File: src/rtl/load_store_unit.sv
`timescale 1ns/1ps
`default_nettype none
// ============================================================================
// Module   : load_store_unit
// Brief    : CPU load/store initiator for the kernel RAM data port; splits
//            word-crossing accesses and aligns/extends load data.
// Revision : 1.0 - initial release
// ============================================================================
module load_store_unit #(
  parameter int ADDR_WIDTH = 13
) (
  input  logic                  clk,
  input  logic                  reset_n,
  input  logic                  req_valid,
  output logic                  req_ready,
  input  logic                  req_write,
  input  logic [1:0]            req_size,
  input  logic                  req_signed,
  input  logic [31:0]           req_addr,
  input  logic [31:0]           req_wdata,
  output logic                  resp_valid,
  output logic [31:0]           resp_rdata,
  output logic                  resp_error,
  output logic [ADDR_WIDTH-1:0] mem_addr_out,
  output logic [31:0]           mem_wdata_out,
  output logic [3:0]            mem_byte_enable,
  output logic                  mem_write,
  input  logic [31:0]           mem_rdata_in
);

  typedef enum logic [2:0] {
    S_IDLE   = 3'd0,
    S_ACC1   = 3'd1,
    S_ACC2   = 3'd2,
    S_RDWAIT = 3'd3,
    S_RESP   = 3'd4
  } state_t;

  localparam logic [1:0] c_SIZE_RSVD = 2'd3;

  state_t                r_state;
  state_t                w_state_nxt;

  logic [ADDR_WIDTH-1:0] r_mem_addr,  w_mem_addr_nxt;
  logic [31:0]           r_mem_wdata, w_mem_wdata_nxt;
  logic [3:0]            r_mem_be,    w_mem_be_nxt;
  logic                  r_mem_write, w_mem_write_nxt;
  logic                  r_resp_valid, w_resp_valid_nxt;
  logic [31:0]           r_resp_rdata, w_resp_rdata_nxt;
  logic                  r_resp_error, w_resp_error_nxt;
  logic [31:0]           r_word1,     w_word1_nxt;

  logic                  r_write;
  logic [1:0]            r_size;
  logic                  r_signed;
  logic [1:0]            r_offset;
  logic                  r_split;
  logic [31:0]           r_hi_wdata;
  logic [3:0]            r_hi_be;

  logic                  w_accept;
  logic [3:0]            w_req_mask;
  logic [7:0]            w_req_be8;
  logic [63:0]           w_req_sh;
  logic                  w_req_split;
  logic [31:0]           w_ld_lo;
  logic [31:0]           w_ld_hi;
  logic [63:0]           w_ld_shift;
  logic [31:0]           w_ld_result;
  logic                  w_unused;

  assign req_ready       = (r_state == S_IDLE);
  assign w_accept        = req_valid && (r_state == S_IDLE);

  assign mem_addr_out    = r_mem_addr;
  assign mem_wdata_out   = r_mem_wdata;
  assign mem_byte_enable = r_mem_be;
  assign mem_write       = r_mem_write;
  assign resp_valid      = r_resp_valid;
  assign resp_rdata      = r_resp_rdata;
  assign resp_error      = r_resp_error;

  always_comb begin
    w_req_mask = 4'b1111;
    case (req_size)
      2'd0:    w_req_mask = 4'b0001;
      2'd1:    w_req_mask = 4'b0011;
      default: w_req_mask = 4'b1111;
    endcase
  end

  // Shifting into a double-width vector yields the first-word lanes in the
  // low half and the spill-over into the next word in the high half.
  assign w_req_be8   = {4'b0000, w_req_mask} << req_addr[1:0];
  assign w_req_sh    = {32'h0, req_wdata} << {req_addr[1:0], 3'b000};
  assign w_req_split = |w_req_be8[7:4];

  always_ff @(posedge clk or negedge reset_n) begin
    if (!reset_n) begin
      r_write    <= 1'b0;
      r_size     <= 2'd0;
      r_signed   <= 1'b0;
      r_offset   <= 2'd0;
      r_split    <= 1'b0;
      r_hi_wdata <= 32'h0;
      r_hi_be    <= 4'h0;
    end else if (w_accept) begin
      r_write    <= req_write;
      r_size     <= req_size;
      r_signed   <= req_signed;
      r_offset   <= req_addr[1:0];
      r_split    <= w_req_split;
      r_hi_wdata <= w_req_sh[63:32];
      r_hi_be    <= w_req_be8[7:4];
    end
  end

  // In RDWAIT the RAM is returning the last word read; for split loads the
  // first word was already captured during ACC2.
  assign w_ld_lo    = r_split ? r_word1 : mem_rdata_in;
  assign w_ld_hi    = r_split ? mem_rdata_in : 32'h0;
  assign w_ld_shift = {w_ld_hi, w_ld_lo} >> {r_offset, 3'b000};

  always_comb begin
    w_ld_result = w_ld_shift[31:0];
    case (r_size)
      2'd0:    w_ld_result = {{24{r_signed & w_ld_shift[7]}},  w_ld_shift[7:0]};
      2'd1:    w_ld_result = {{16{r_signed & w_ld_shift[15]}}, w_ld_shift[15:0]};
      default: w_ld_result = w_ld_shift[31:0];
    endcase
  end

  always_ff @(posedge clk or negedge reset_n) begin
    if (!reset_n) begin
      r_state      <= S_IDLE;
      r_mem_addr   <= '0;
      r_mem_wdata  <= 32'h0;
      r_mem_be     <= 4'h0;
      r_mem_write  <= 1'b0;
      r_resp_valid <= 1'b0;
      r_resp_rdata <= 32'h0;
      r_resp_error <= 1'b0;
      r_word1      <= 32'h0;
    end else begin
      r_state      <= w_state_nxt;
      r_mem_addr   <= w_mem_addr_nxt;
      r_mem_wdata  <= w_mem_wdata_nxt;
      r_mem_be     <= w_mem_be_nxt;
      r_mem_write  <= w_mem_write_nxt;
      r_resp_valid <= w_resp_valid_nxt;
      r_resp_rdata <= w_resp_rdata_nxt;
      r_resp_error <= w_resp_error_nxt;
      r_word1      <= w_word1_nxt;
    end
  end

  always_comb begin
    w_state_nxt      = r_state;
    w_mem_addr_nxt   = r_mem_addr;
    w_mem_wdata_nxt  = r_mem_wdata;
    w_mem_be_nxt     = 4'h0;
    w_mem_write_nxt  = 1'b0;
    w_resp_valid_nxt = 1'b0;
    w_resp_rdata_nxt = r_resp_rdata;
    w_resp_error_nxt = r_resp_error;
    w_word1_nxt      = r_word1;

    case (r_state)
      S_IDLE: begin
        if (req_valid) begin
          if (req_size == c_SIZE_RSVD) begin
            w_state_nxt      = S_RESP;
            w_resp_valid_nxt = 1'b1;
            w_resp_rdata_nxt = 32'h0;
            w_resp_error_nxt = 1'b1;
          end else begin
            w_state_nxt     = S_ACC1;
            w_mem_addr_nxt  = req_addr[ADDR_WIDTH+1:2];
            w_mem_wdata_nxt = w_req_sh[31:0];
            w_mem_be_nxt    = w_req_be8[3:0];
            w_mem_write_nxt = req_write;
          end
        end
      end

      S_ACC1: begin
        if (r_split) begin
          w_state_nxt     = S_ACC2;
          w_mem_addr_nxt  = r_mem_addr + {{(ADDR_WIDTH-1){1'b0}}, 1'b1};
          w_mem_wdata_nxt = r_hi_wdata;
          w_mem_be_nxt    = r_hi_be;
          w_mem_write_nxt = r_write;
        end else if (r_write) begin
          w_state_nxt      = S_RESP;
          w_resp_valid_nxt = 1'b1;
          w_resp_rdata_nxt = 32'h0;
          w_resp_error_nxt = 1'b0;
        end else begin
          w_state_nxt = S_RDWAIT;
        end
      end

      S_ACC2: begin
        w_word1_nxt = mem_rdata_in;
        if (r_write) begin
          w_state_nxt      = S_RESP;
          w_resp_valid_nxt = 1'b1;
          w_resp_rdata_nxt = 32'h0;
          w_resp_error_nxt = 1'b0;
        end else begin
          w_state_nxt = S_RDWAIT;
        end
      end

      S_RDWAIT: begin
        w_state_nxt      = S_RESP;
        w_resp_valid_nxt = 1'b1;
        w_resp_rdata_nxt = w_ld_result;
        w_resp_error_nxt = 1'b0;
      end

      S_RESP: begin
        w_state_nxt = S_IDLE;
      end

      default: begin
        w_state_nxt = S_IDLE;
      end
    endcase
  end

  assign w_unused = ^{req_addr[31:ADDR_WIDTH+2], w_ld_shift[63:32]};

endmodule
`default_nettype wire
File: config.mk
export PLATFORM = ihp-sg13g2
export DESIGN_NAME = load_store_unit
export DESIGN_NICKNAME = d
export VERILOG_FILES = /design/src/rtl/load_store_unit.sv
export SDC_FILE = /design/constraint.sdc
export NUM_CORES = 1
export LEC_CHECK = 0
export BUFFER_PORTS_ARGS = -buffer_cell sg13g2_buf_4
export CELL_PAD_IN_SITES_DETAIL_PLACEMENT = 1
export CELL_PAD_IN_SITES_GLOBAL_PLACEMENT = 2
export CORE_AREA = 18 18 232 235
export CTS_BUF_LIST = sg13g2_buf_4 sg13g2_buf_8 sg13g2_buf_16
export DETAILED_ROUTE_END_ITERATION = 10
export DIE_AREA = 0 0 250 253
export MAX_ROUTING_LAYER = Metal4
export PLACE_DENSITY = 0.81
export REMOVE_ABC_BUFFERS = 1
export SETUP_SLACK_MARGIN = 0.3
export SYNTH_ARGS = -nofsm -noshare
export SYNTH_HDL_FRONTEND = slang
export SYNTH_SLANG_ARGS = --single-unit
File: constraint.sdc
create_clock -name clk -period 1.19 [get_ports clk]
set_clock_uncertainty 0.1 [all_clocks]
set_input_delay 0.1785 -clock clk [delete_from_list [all_inputs] [get_ports clk]]
set_output_delay 0.1785 -clock clk [all_outputs]
set_load 0.02 [all_outputs]
Word level (Yosys, flattened, before mapping)
Cells that the tools add are included.
{"block": "word_totals", "ff_bits": 162, "word_cells": 82}
{"block": "op_classes", "addsub": 1, "eq_ne": 11, "n_shift": 3, "n_mux": 40, "bitwise": 2, "n_reduce_logical": 9}
{"cell": "$mux 32", "count": 9}
{"cell": "$pmux 32 s2", "count": 2}
{"cell": "$pmux 32 s4", "count": 1}
{"cell": "$shl 32x5->64", "count": 1}
{"cell": "$shr 64x5->32", "count": 1}
{"cell": "$mux 13", "count": 3}
{"cell": "$pmux 13 s2", "count": 1}
{"cell": "$pmux 4 s2", "count": 2}
{"cell": "$add 13x1->13 const B", "count": 1}
{"cell": "$mux 3", "count": 4}
{"cell": "$mux 4", "count": 3}
{"cell": "$pmux 3 s4", "count": 1}
{"cell": "$mux 1", "count": 11}
{"cell": "$ne 2x2->1 const B", "count": 4}
{"cell": "$pmux 1 s4", "count": 2}
{"cell": "$reduce_and 4->1", "count": 2}
{"cell": "$shl 4x2->8", "count": 1}
{"cell": "$eq 3x2->1 const B", "count": 2}
{"cell": "$eq 2x1->1 const B", "count": 2}
{"cell": "$logic_not 2->1", "count": 2}
{"cell": "$reduce_bool 4->1", "count": 1}
{"cell": "$reduce_or 4->1", "count": 1}
{"cell": "$eq 3x1->1 const B", "count": 1}
{"cell": "$logic_not 3->1", "count": 1}
{"cell": "other kinds (6)", "count": 7}

Longest topological paths before layout
Gate-level depths: netlist of the first run.
{"block": "depth", "word_depth": 6, "ltp_mapped": 9, "depth_no_buf": 5}

Least setup slack after synthesis of the first run
OpenSTA, ideal clock, no wires.
{"block": "synth_timing", "path_kind": "register -> register", "startpoint": "reg r_offset[0]", "endpoint": "reg r_resp_rdata[21], in the netlist resp_rdata[21]", "arrival_time_ps": 1058, "required_time_ps": 972, "slack_ps": -86, "stages_incl_launch_ff": 10, "path_buffers": 4, "cell_sequence": "dfrbpq_1 > buf_8 > mux2_1 > mux4_1 > nand4_1 > buf_4 > o21ai_1 > buf_4 > buf_8 > nand2b_1"}
{"block": "synth_via", "elab_chain_cells": 4, "word_cells_on_any_way": 5, "cone_classes": "shift (1); mux (2); bitwise (2)"}
{"item": "start, declared", "line": "56", "rtl": "logic [1:0] r_offset;"}
{"item": "start signal, assigned", "line": "111", "rtl": "r_offset <= req_addr[1:0];"}
{"item": "$shr 64x5->32 (*)", "line": "122", "rtl": "assign w_ld_shift = {w_ld_hi, w_ld_lo} >> {r_offset, 3'b000};"}
{"item": "$and 1x1->1 (on tied branches)", "line": "128, 127"}
{"item": "$pmux 32 s2 (*)", "line": "126", "rtl": "case (r_size)"}
{"item": "$pmux 32 s4 (*)", "line": "168", "rtl": "case (r_state)"}
{"item": "end signal, assigned", "line": "151", "rtl": "r_resp_rdata <= w_resp_rdata_nxt;"}
{"item": "end, declared", "line": "49", "rtl": "logic [31:0] r_resp_rdata, w_resp_rdata_nxt;"}
Every way passes the cells marked *; elsewhere a longest branch is shown, timed or not.
A chain may end at the register's enable or synchronous reset.

Final worst setup path of the first run
{"block": "layout_timing", "startpoint": "reg r_offset[0]", "endpoint": "reg r_resp_rdata[18], in the netlist resp_rdata[18]"}
The elaborated chain is that of the path after synthesis.

==> parameters.txt, run 1 <==
Parameter                              Value

Clock tree
  Max Buffers Root-to-Sink ... 3
  Clock tree from TritonCTS ... done
  Number of buffers created by CTS ... 49
  H-tree depth reported by CTS ... 5
  Clk Latency, worst-skew pair ... 0.37 ns
  CTS sink count ... 152
  Clock slew at reported path FFs ... 0.03 ns
  Root Buffer Master ... buf_8

STA
  Final critical-path setup slack ... -0.1974 ns
  Max-slew headroom ... 90.75%
  Unrepaired setup endpoints after global routing ... yes
  Final Max Slew Viols ... 0
  Min cycle time layout ... 1.387 ns
  Number of setup violations in the final report ... 102
  Total negative setup slack ... -7.930 ns
  Period utilization ... 116.6%
  Worst hold slack across all endpoints ... -0.007133 ns
  Highest Clock Rate ... 720.7 MHz
  Least-Margin Pin Slew ... 0.2320 ns
  Number of max-fanout violations in the final report ... 1
  Final hold violation count ... 1

Worst hold path
  Min-Delay Path Class ... in -> reg

GRT
  Largest net degree at the start of global routing ... 17
  Sum of overflow across all layers after global routing ... 0
  Overall fraction of global-route tracks in use ... 13.51%
  Most Used Layer, Global Route ... Metal2
  Vias in the first global route ... 9399
  First-pass GRT wire length ... 71990 um
  Initial antenna violation count ... 0
  Metal2 track utilization from global routing ... 24.76%
  GR Metal4 Demand/Resource ... 0.006753%
  Global-route track usage on Metal3 ... 15.31%

Synthesis
  Syn Area/Cell ... 17.39 um2
  Flip-flop and latch count after synthesis ... 152
  Synth Flop Type ... dfrbpq_1
  Post-synthesis sequential area ratio ... 48.29%
  Ys Warns ... 1
  Cell Area, Synth ... 15420 um2
  Post-Syn Instances ... 887
  Distinct cell type count of the synthesized netlist ... 31

Layout
  Footprint of the multi-input gates ... 7200 um2
  Commonest non-fill, non-tap cell in the layout ... buf_1
  Fin cells ... 1462
  Commonest cells after routing, fill and taps aside ... 185 x buf_1, 184 x buf_8, 114 x o21ai_1
  Final antenna diode count ... 0
  Fraction of final layout cells with drive strength greater than 1 ... 38.03%
  Sequential cell area in the final layout ... 7602 um2
  Post-layout utilization of the core ... 57.84%
  Post-Layout Inst Area ... 26620 um2
  Layout net count ... 1559
  Layout fillers ... 2771
  Area delta synth->final ... 72.59%

Critical path
  Startpoint-to-endpoint class of the critical path ... reg -> reg
  Category of cells accounting for the largest share of critical-path delay ... multiplexers
  Cell type of the slowest stage on the worst timing path ... dfrbpq_2
  Worst stage delay on the critical path ... 0.19 ns
  Type of element launching the critical path ... flop
  Nature of the critical path endpoint ... flop
  Worst-path maximum fanout ... 8
  Most common cell type on the critical path ... buf_8
  Data required, critical path ... 1.34 ns
  Cell-by-cell trace of the critical path ... buf_8 > mux2_1 > mux4_1 > nand4_1 > o21ai_1 > buf_8 > buf_16 > nand2b_1
  Data arrival time of the critical path ... 1.54 ns
  CP Buf/Inv Count ... 3

Drt
  Vias after detailed routing ... 9018
  DRC errors left ... 0
  Mean number of vias per cell ... 6.168
  Final antenna-violating net count ... 0
  Number of violations reported at the end of detailed-routing iteration 0 ... 529
  DR pass1 iterations ... 5
  Wire length per cell after detailed routing ... 35.02 um
  Final wirelength ... 51200 um

Placement
  Area post-placement ... 19600 um2
  Routability Congestion ... 0.6722
  Hpwl dp ... 32340 um
  Port Buffers ... 170
  Setup Slack @ Placement ... -0.1796 ns
  Placed instance count ... 1196

Pwr
  Total power consumption of the routed design ... 32.81 mW
  Maximum vdd drop ... 20.72 mV
  Leak Pwr ... 1394 nW
  Power density cells ... 1233 nW/um2

Floorplanning
  DIE AREA ... 63250 um2
  Number of top-level pins ... 188
  Floorplan Core Area ... 46020 um2
  Tap cell instance count ... 0
  Width of the die ... 250 um
  Starting utilization of the core area ... 33.51%
  Count of standard-cell rows ... 57
  Height of the chip ... 253 um

Status
  Outcome ... finished, violations left
  Violations in the final reports ... hold timing, fanout limit, setup timing

Job
  Maxcap violations ... 0
where the power goes:
part / switching [mW] / total (mW) / internal, mW
clock network: 1.90 / 5.91 / 4.00
logic: 6.19 / 15.6 / 9.39
registers: 1.18 / 11.3 / 10.1
logic make-up (layout without fill, tap and decap cells):
group | after synthesis | count (layout) | synth area share, %
AOI/OAI and AO/OA | 265 | 265 | 16.67
and+or+nand+nor | 218 | 218 | 12.00
DFF | 152 | 152 | 48.29
buffers and inverters | 134 | 709 | 7.084
muxes | 118 | 118 | 15.96
synth_stat cells (all sizes together) (14+ instances only):
| library cell | instances | area share (%) |
|---|---|---|
| a22oi | 80 | 5.6 |
| nand2 | 76 | 3.6 |
| a21oi | 66 | 3.9 |
| mux4 | 16 | 4.0 |
| and2 | 14 | 0.82 |
| inv | 53 | 1.9 |
| nor2b | 26 | 1.6 |
| nor2 | 29 | 1.4 |
| o21ai | 114 | 6.7 |
| mux2 | 102 | 12 |
| dfrbpq | 152 | 48 |
| nand2b | 22 | 1.3 |
| nand3 | 34 | 2.0 |
| buf | 81 | 5.2 |
worst min-delay path: stages:
cell and delay (ns):
buf_4 0.07, nand3_1 0.06, buf_1 0.09, a21oi_2 0.03
what timing repair did:
action / CTS / global route
hold buffers: 74 / 1
resized for setup: 337 / 85
setup buffers: 89 / 45
pin swaps: 59 / 21
endpoints found under the hold margin: 80 / 2
setup endpoints to repair: 236 / 237
cloned: 0 / 0
layout make-up:
| cell class | instances | area share, % |
|---|---|---|
| clock buffers | 49 | 5.651 |
| flip-flops and latches | 152 | 28.56 |
| multi-input cells | 601 | 27.05 |
| clock inverters | 8 | 0.1636 |
| repair buffers | 599 | 37.48 |
| inverters | 53 | 1.097 |
worst paths after layout:
kind	startpoint	to	slack, ns	cells past startpoint
max in group asynchronous	reset_n	r_word1[21]$_DFFE_PN0P_	0.51	3
setup / recovery	r_offset[0]$_DFFE_PN0P_	resp_rdata[18]$_DFFE_PN0P_	-0.20	8
hold / removal	req_valid	mem_byte_enable[3]$_DFF_PN0_	-0.007	4
min in group asynchronous	reset_n	resp_valid$_DFF_PN0_	0.06	2
hold reg to reg	r_hi_wdata[7]$_DFFE_PN0P_	r_hi_wdata[7]$_DFFE_PN0P_	0.19	2
setup reg to reg	r_offset[0]$_DFFE_PN0P_	resp_rdata[18]$_DFFE_PN0P_	-0.20	8
layer usage:
layer,wire [um],vias to the layer above
Metal4,1202,0
Metal2,28530,4380
Metal5,0,-
Metal3,21470,192
Metal1,-,4446
sequential cells by signal, indices dropped and copies added (netlist names):
signal / flops
mem_wdata_out: 32
r_word1: 32
resp_rdata: 32
r_hi_wdata: 24
mem_addr_out: 13
mem_byte_enable: 4
r_state: 3
r_hi_be: 2
r_offset: 2
r_size: 2
mem_write: 1
r_signed: 1
r_split: 1
r_write: 1
resp_error: 1
resp_valid: 1
Note: power is estimated with default switching activity, not from simulation.
==> run 2: changes to the inputs <==
- SETUP_SLACK_MARGIN: 0.3 -> 0.4
- TNS_END_PERCENT: default -> 1
==> run 2 against run 1 <==
Effect of this change:
- the run still ends with hold timing, fanout limit, setup timing unresolved
- combinational power decreased by 21%
- maximum frequency up 4.3%
- hold slack got worse by 0.038 ns
- design area shrank 9.6%
- sequential power hardly changed
- non-clock buffer count fell by 123
- clock power decreased by 0.7%
- clock-buffer cell count unchanged
- setup slack improved by 0.057 ns
- die area is the same
- flip-flop and latch count unchanged
- critical endpoint is now resp_rdata[31]$_DFFE_PN0P_
- largest cell class unchanged
==> parameters.txt, run 2 (synthesis results as in run 1) <==
Parameter                              Value

Status
  Outcome ... finished, violations left
  Violations in the final reports ... hold timing, fanout limit, setup timing

Placement
  Port Buffers ... 170 (unchanged)
  Hpwl dp ... 32340 um (unchanged)
  Placed instance count ... 1196 (unchanged)
  Area post-placement ... 19600 um2 (unchanged)
  Setup Slack @ Placement ... -0.1796 ns (unchanged)
  Routability Congestion ... 0.6722 (unchanged)

GRT
  Vias in the first global route ... 9002 (-4.2%)
  Largest net degree at the start of global routing ... 17 (unchanged)
  First-pass GRT wire length ... 67890 um (-5.7%)
  Overall fraction of global-route tracks in use ... 12.75% (-0.76 points)
  Sum of overflow across all layers after global routing ... 0 (unchanged)
  Initial antenna violation count ... 0 (unchanged)

Pwr
  Power share of the sequential group ... 38.1% (+3.6 points)
  Sw Pwr ... 8.138 mW (-12%)
  Leak Pwr ... 1516 nW (+8.8%)
  Part of the power in the clock network ... 20.0% (+2.0 points)
  Maximum vdd drop ... 36.73 mV (+77%)
  Power density cells ... 1219 nW/um2 (-1.1%)
  Share of total power in combinational logic ... 41.9% (-5.6 points)
  Switching portion of total power ... 27.76% (-0.54 points)
  Internal power component ... 21.18 mW (-10%)
  Total power consumption of the routed design ... 29.32 mW (-11%)

STA
  Max-slew headroom ... 88.89% (-1.9 points)
  Highest Clock Rate ... 751.9 MHz (+4.3%)
  Final hold violation count ... 2 (+1)
  Min cycle time layout ... 1.330 ns (-0.05748 ns)
  Final critical-path setup slack ... -0.1400 ns (+0.05748 ns)
  Least-Margin Pin Slew ... 0.2786 ns (+0.04661 ns)
  Period utilization ... 111.8% (-4.8 points)
  Number of max-fanout violations in the final report ... 1 (unchanged)
  Final Max Slew Viols ... 0 (unchanged)
  Unrepaired setup endpoints after global routing ... yes
  Worst hold slack across all endpoints ... -0.04552 ns (-0.03838 ns)
  Total negative setup slack ... -4.350 ns (+3.580 ns)
  Number of setup violations in the final report ... 72 (-29%)

Layout
  Area delta synth->final ... 55.95%
  Post-Layout Inst Area ... 24050 um2 (-9.6%)
  Layout net count ... 1436 (-7.9%)
  Final antenna diode count ... 0 (unchanged)
  Fraction of final layout cells with drive strength greater than 1 ... 34.73% (-3.3 points)
  Commonest non-fill, non-tap cell in the layout ... buf_8
  Commonest cells after routing, fill and taps aside ... 161 x buf_8, 124 x buf_4, 114 x o21ai_1
  Fin cells ... 1339 (-8.4%)
  Post-layout utilization of the core ... 52.26% (-5.6 points)

Floorplanning
  Count of standard-cell rows ... 57 (unchanged)
  Width of the die ... 250 um (unchanged)
  Tap cell instance count ... 0 (unchanged)
  Number of top-level pins ... 188 (unchanged)
  Starting utilization of the core area ... 33.51% (unchanged)
  Height of the chip ... 253 um (unchanged)
  DIE AREA ... 63250 um2 (unchanged)
  Floorplan Core Area ... 46020 um2 (unchanged)

Critical path
  Category of cells accounting for the largest share of critical-path delay ... multiplexers
  Type of element launching the critical path ... flop
  Worst stage delay on the critical path ... 0.19 ns (about the same)
  Nature of the critical path endpoint ... flop
  Data required, critical path ... 1.34 ns (about the same)
  Data arrival time of the critical path ... 1.48 ns (-0.06 ns)
  Most common cell type on the critical path ... buf_8
  Cell type of the slowest stage on the worst timing path ... dfrbpq_2
  CP Buf/Inv Count ... 3 (unchanged)
  Startpoint-to-endpoint class of the critical path ... reg -> reg
  Cell-by-cell trace of the critical path ... buf_8 > mux2_1 > mux4_1 > nand4_1 > o21ai_1 > buf_8 > buf_8 > nand2b_1
  Worst-path maximum fanout ... 8 (unchanged)

Clock tree
  CTS sink count ... 152 (unchanged)
  Number of buffers created by CTS ... 49 (unchanged)
  Root Buffer Master ... buf_8
  Clock slew at reported path FFs ... 0.03 ns (about the same)
  Clock tree from TritonCTS ... done
  Max Buffers Root-to-Sink ... 3 (unchanged)
  H-tree depth reported by CTS ... 5 (unchanged)
  Clk Latency, worst-skew pair ... 0.37 ns (about the same)

Drt
  Routed length on Metal4 ... 510 um (-58%)
  Vias after detailed routing ... 8132 (-9.8%)
  Wire length on Metal3 ... 20030 um (-6.7%)
  DRC errors left ... 0 (unchanged)
  Number of violations reported at the end of detailed-routing iteration 0 ... 376 (-29%)
  Sum of routed wire segments on Metal2 ... 23990 um (-16%)
  Highest Signal Layer ... Metal4
  Wire length per cell after detailed routing ... 33.25 um (-5.1%)
  Final antenna-violating net count ... 0 (unchanged)
  Mean number of vias per cell ... 6.073 (-1.5%)
  Final wirelength ... 44530 um (-13%)
  DR pass1 iterations ... 5 (unchanged)

Job
  Maxcap violations ... 0 (unchanged)

Worst hold path
  Min-Delay Path Class ... in -> reg
[run 2: worst paths after layout]
kind / start / endpoint / slack [ns] / cells after the start
worst min register to register: r_hi_wdata[7]$_DFFE_PN0P_ / r_hi_wdata[7]$_DFFE_PN0P_ / 0.19 / 2
worst max-delay path: r_offset[0]$_DFFE_PN0P_ / resp_rdata[31]$_DFFE_PN0P_ / -0.14 / 8
max in group asynchronous: reset_n / r_word1[6]$_DFFE_PN0P_ / 0.52 / 3
min in group asynchronous: reset_n / resp_valid$_DFF_PN0_ / 0.06 / 2
worst min-delay path: req_valid / resp_error$_DFFE_PN0P_ / -0.05 / 3
worst max register to register: r_offset[0]$_DFFE_PN0P_ / resp_rdata[31]$_DFFE_PN0P_ / -0.14 / 8
[run 2: repair_timing]
| action | CTS | global route |
|---|---|---|
| setup endpoints to repair | 237 | 237 |
| resized for setup | 214 | 32 |
| pin swaps | 47 | 12 |
| setup buffers | 8 | 3 |
| hold buffers | 74 | 1 |
| endpoints found under the hold margin | 81 | 3 |
[run 2: tightest hold or removal path, delay by kind of cell]
kind | cells | cell delay, ns
AO/OA/AOI/OAI | 1 | 0.07
buffers and inverters | 1 | 0.07
AND/OR/NAND/NOR | 1 | 0.07
[run 2: area by class of cell]
cell class / count / area, um2
clock buffer: 49 / 1504
clock inverter: 8 / 43.55
fill: 2884 / 21970
inverter: 53 / 290.3
multi-input combinational: 601 / 7016
sequential: 152 / 7553
timing repair buffer: 476 / 7644
[run 2: power groups by stage]
stage	Sequential, mW	Clock, mW	Combinational, mW
2_1_floorplan	11.6	0	4.40
3_3_place_gp	10.9	0	9.74
3_5_place_dp	10.9	0	9.97
4_1_cts	11.1	5.88	11.9
5_1_grt	11.4	6.17	13.1
6_report	11.2	5.87	12.3
[run 2: routing by layer]
metal / global-route usage, % / vias to the layer above
Metal5: - / -
Metal4: 0.1080 / 0
Metal3: 14.88 / 87
Metal2: 22.74 / 3851
Metal1: - / 4194
==> run 3: changes to the inputs <==
- CTS_BUF_LIST: sg13g2_buf_4 sg13g2_buf_8 sg13g2_buf_16 -> sg13g2_buf_4
- TNS_END_PERCENT: 1 -> default
==> run 3 against run 2 <==
Effect of this change:
- die area unchanged
- clock-buffer cell count stayed put
- maximum frequency down 1.3%
- sequential share of layout area down 1.9 points
- global-route usage is 0.65 points higher
- setup slack worse by 0.018 ns
- largest cell class unchanged
- the flow still finishes with violations (hold timing, fanout limit, setup timing)
- first-iteration DRC count up 28%
- power up 0.61%
- utilization grew 3.7 points
- critical path depth up 1
- non-clock buffer count is 127 higher
- sequential power barely moved
==> parameters.txt, run 3 (synthesis results as in run 1) <==
Parameter                              Value

Placement
  Hpwl dp ... 32340 um (unchanged)
  Placed instance count ... 1196 (unchanged)
  Routability Congestion ... 0.6722 (unchanged)
  Port Buffers ... 170 (unchanged)
  Area post-placement ... 19600 um2 (unchanged)
  Setup Slack @ Placement ... -0.1796 ns (unchanged)

Layout
  Layout net count ... 1563 (+8.8%)
  Final antenna diode count ... 0 (unchanged)
  Commonest cells after routing, fill and taps aside ... 181 x buf_1, 153 x buf_8, 148 x buf_4
  Layout fillers ... 2858 (-0.90%)
  Post-Layout Inst Area ... 25770 um2 (+7.1%)
  Fraction of final layout cells with drive strength greater than 1 ... 37.59% (+2.9 points)
  Commonest non-fill, non-tap cell in the layout ... buf_1
  Fin cells ... 1466 (+9.5%)
  Area delta synth->final ... 67.08%

Floorplanning
  Height of the chip ... 253 um (unchanged)
  Count of standard-cell rows ... 57 (unchanged)
  Tap cell instance count ... 0 (unchanged)
  Width of the die ... 250 um (unchanged)
  Starting utilization of the core area ... 33.51% (unchanged)
  Floorplan Core Area ... 46020 um2 (unchanged)
  Number of top-level pins ... 188 (unchanged)
  DIE AREA ... 63250 um2 (unchanged)

GRT
  Overall fraction of global-route tracks in use ... 13.40% (+0.65 points)
  Sum of overflow across all layers after global routing ... 0 (unchanged)
  First-pass GRT wire length ... 71540 um (+5.4%)
  Vias in the first global route ... 9455 (+5.0%)
  Initial antenna violation count ... 0 (unchanged)
  Largest net degree at the start of global routing ... 17 (unchanged)

Clock tree
  CTS sink count ... 152 (unchanged)
  Root Buffer Master ... buf_4
  Clock tree from TritonCTS ... done
  Number of buffers created by CTS ... 49 (unchanged)
  Max Buffers Root-to-Sink ... 3 (unchanged)
  Clk Latency, worst-skew pair ... 0.39 ns (+0.02 ns)
  Clock slew at reported path FFs ... 0.05 ns (+0.02 ns)
  H-tree depth reported by CTS ... 5 (unchanged)

Worst hold path
  Min-Delay Path Class ... in -> reg

Drt
  Number of violations reported at the end of detailed-routing iteration 0 ... 482 (+28%)
  Wire length per cell after detailed routing ... 33.56 um (+0.91%)
  Vias after detailed routing ... 8859 (+8.9%)
  Mean number of vias per cell ... 6.043 (-0.50%)
  DRC errors left ... 0 (unchanged)
  DR pass1 iterations ... 5 (unchanged)
  Final antenna-violating net count ... 0 (unchanged)
  Final wirelength ... 49190 um (+10%)

STA
  Period utilization ... 113.3% (+1.5 points)
  Unrepaired setup endpoints after global routing ... yes
  Least-Margin Pin Slew ... 0.2357 ns (-0.04299 ns)
  Number of max-fanout violations in the final report ... 1 (unchanged)
  Min cycle time layout ... 1.348 ns (+0.01785 ns)
  Final hold violation count ... 1 (-1)
  Max-slew headroom ... 90.60% (+1.7 points)
  Worst hold slack across all endpoints ... -0.01761 ns (+0.02790 ns)
  Final Max Slew Viols ... 0 (unchanged)
  Final critical-path setup slack ... -0.1578 ns (-0.01785 ns)
  Number of setup violations in the final report ... 100 (+39%)
  Highest Clock Rate ... 741.9 MHz (-1.3%)

Critical path
  Data arrival time of the critical path ... 1.50 ns (+0.02 ns)
  Data required, critical path ... 1.34 ns (about the same)
  Startpoint-to-endpoint class of the critical path ... reg -> reg
  Type of element launching the critical path ... flop
  Worst-path maximum fanout ... 7 (-1)
  Nature of the critical path endpoint ... flop

Pwr
  Power density cells ... 1145 nW/um2 (-6.1%)
  Total power consumption of the routed design ... 29.50 mW (+0.61%)
  Leak Pwr ... 1415 nW (-6.7%)
  Maximum vdd drop ... 30.63 mV (-17%)

Job
  Maxcap violations ... 0 (unchanged)

Status
  Violations in the final reports ... hold timing, fanout limit, setup timing
  Outcome ... finished, violations left
run 3: what timing repair did:
item / CTS / global route
setup buffers: 89 / 43
cloned: 0 / 0
endpoints found under the setup margin: 237 / 237
hold buffers: 80 / 1
resized for setup: 343 / 64
pin swaps: 58 / 16
endpoints found under the hold margin: 91 / 4
run 3: final cells by class:
type,count,area [um2],area share (%)
clock inverters,8,43.55,0.1690
inverters,53,292.1,1.134
multi-input cells,601,7176,27.85
flip-flops and latches,152,7604,29.51
repair buffers,603,9941,38.58
clock buffers,49,711.2,2.760
run 3: per-layer routing:
metal | routed length, um | GRT usage (%)
Metal4 | 657 | 0.03377
Metal2 | 27230 | 24.19
Metal5 | 0 | -
Metal3 | 21300 | 15.46
run 3: path summary, 6_finish.rpt:
kind,to,cells past startpoint,from,slack [ns]
setup / recovery,mem_wdata_out[7]$_DFFE_PN0P_,9,r_state[0]$_DFFE_PN0P_,-0.16
hold / removal,mem_byte_enable[3]$_DFF_PN0_,4,req_valid,-0.02
setup reg to reg,mem_wdata_out[7]$_DFFE_PN0P_,9,r_state[0]$_DFFE_PN0P_,-0.16
hold reg to reg,r_hi_wdata[0]$_DFFE_PN0P_,2,r_hi_wdata[0]$_DFFE_PN0P_,0.19
max in group asynchronous,r_word1[21]$_DFFE_PN0P_,3,reset_n,0.54
min in group asynchronous,resp_valid$_DFF_PN0_,2,reset_n,0.05
run 3: power breakdown:
part | switching [mW] | total, mW | internal [mW]
clock | 1.42 | 2.95 | 1.53
combinational | 6.06 | 15.3 | 9.23
sequential | 1.15 | 11.3 | 10.1
total | 8.64 | 29.5 | 20.9
run 3: critical path: stages, from the launching register on:
cell      delay [ns]
dfrbpq_2        0.20
nor2b_2         0.13
buf_1           0.08
nor2b_2         0.13
buf_2           0.10
a21oi_2         0.06
buf_8           0.10
buf_16          0.09
buf_8           0.08
o21ai_1         0.13
run 3: stage by stage:
stage | setup TNS (ns) | util (%)
floorplan | -116.19 | -
global placement | -5.097 | 42.57
detailed placement | -7.736 | 42.59
CTS | -5.589 | 53.75
global route | -17.43 | 55.99
finish | -8.983 | 55.99
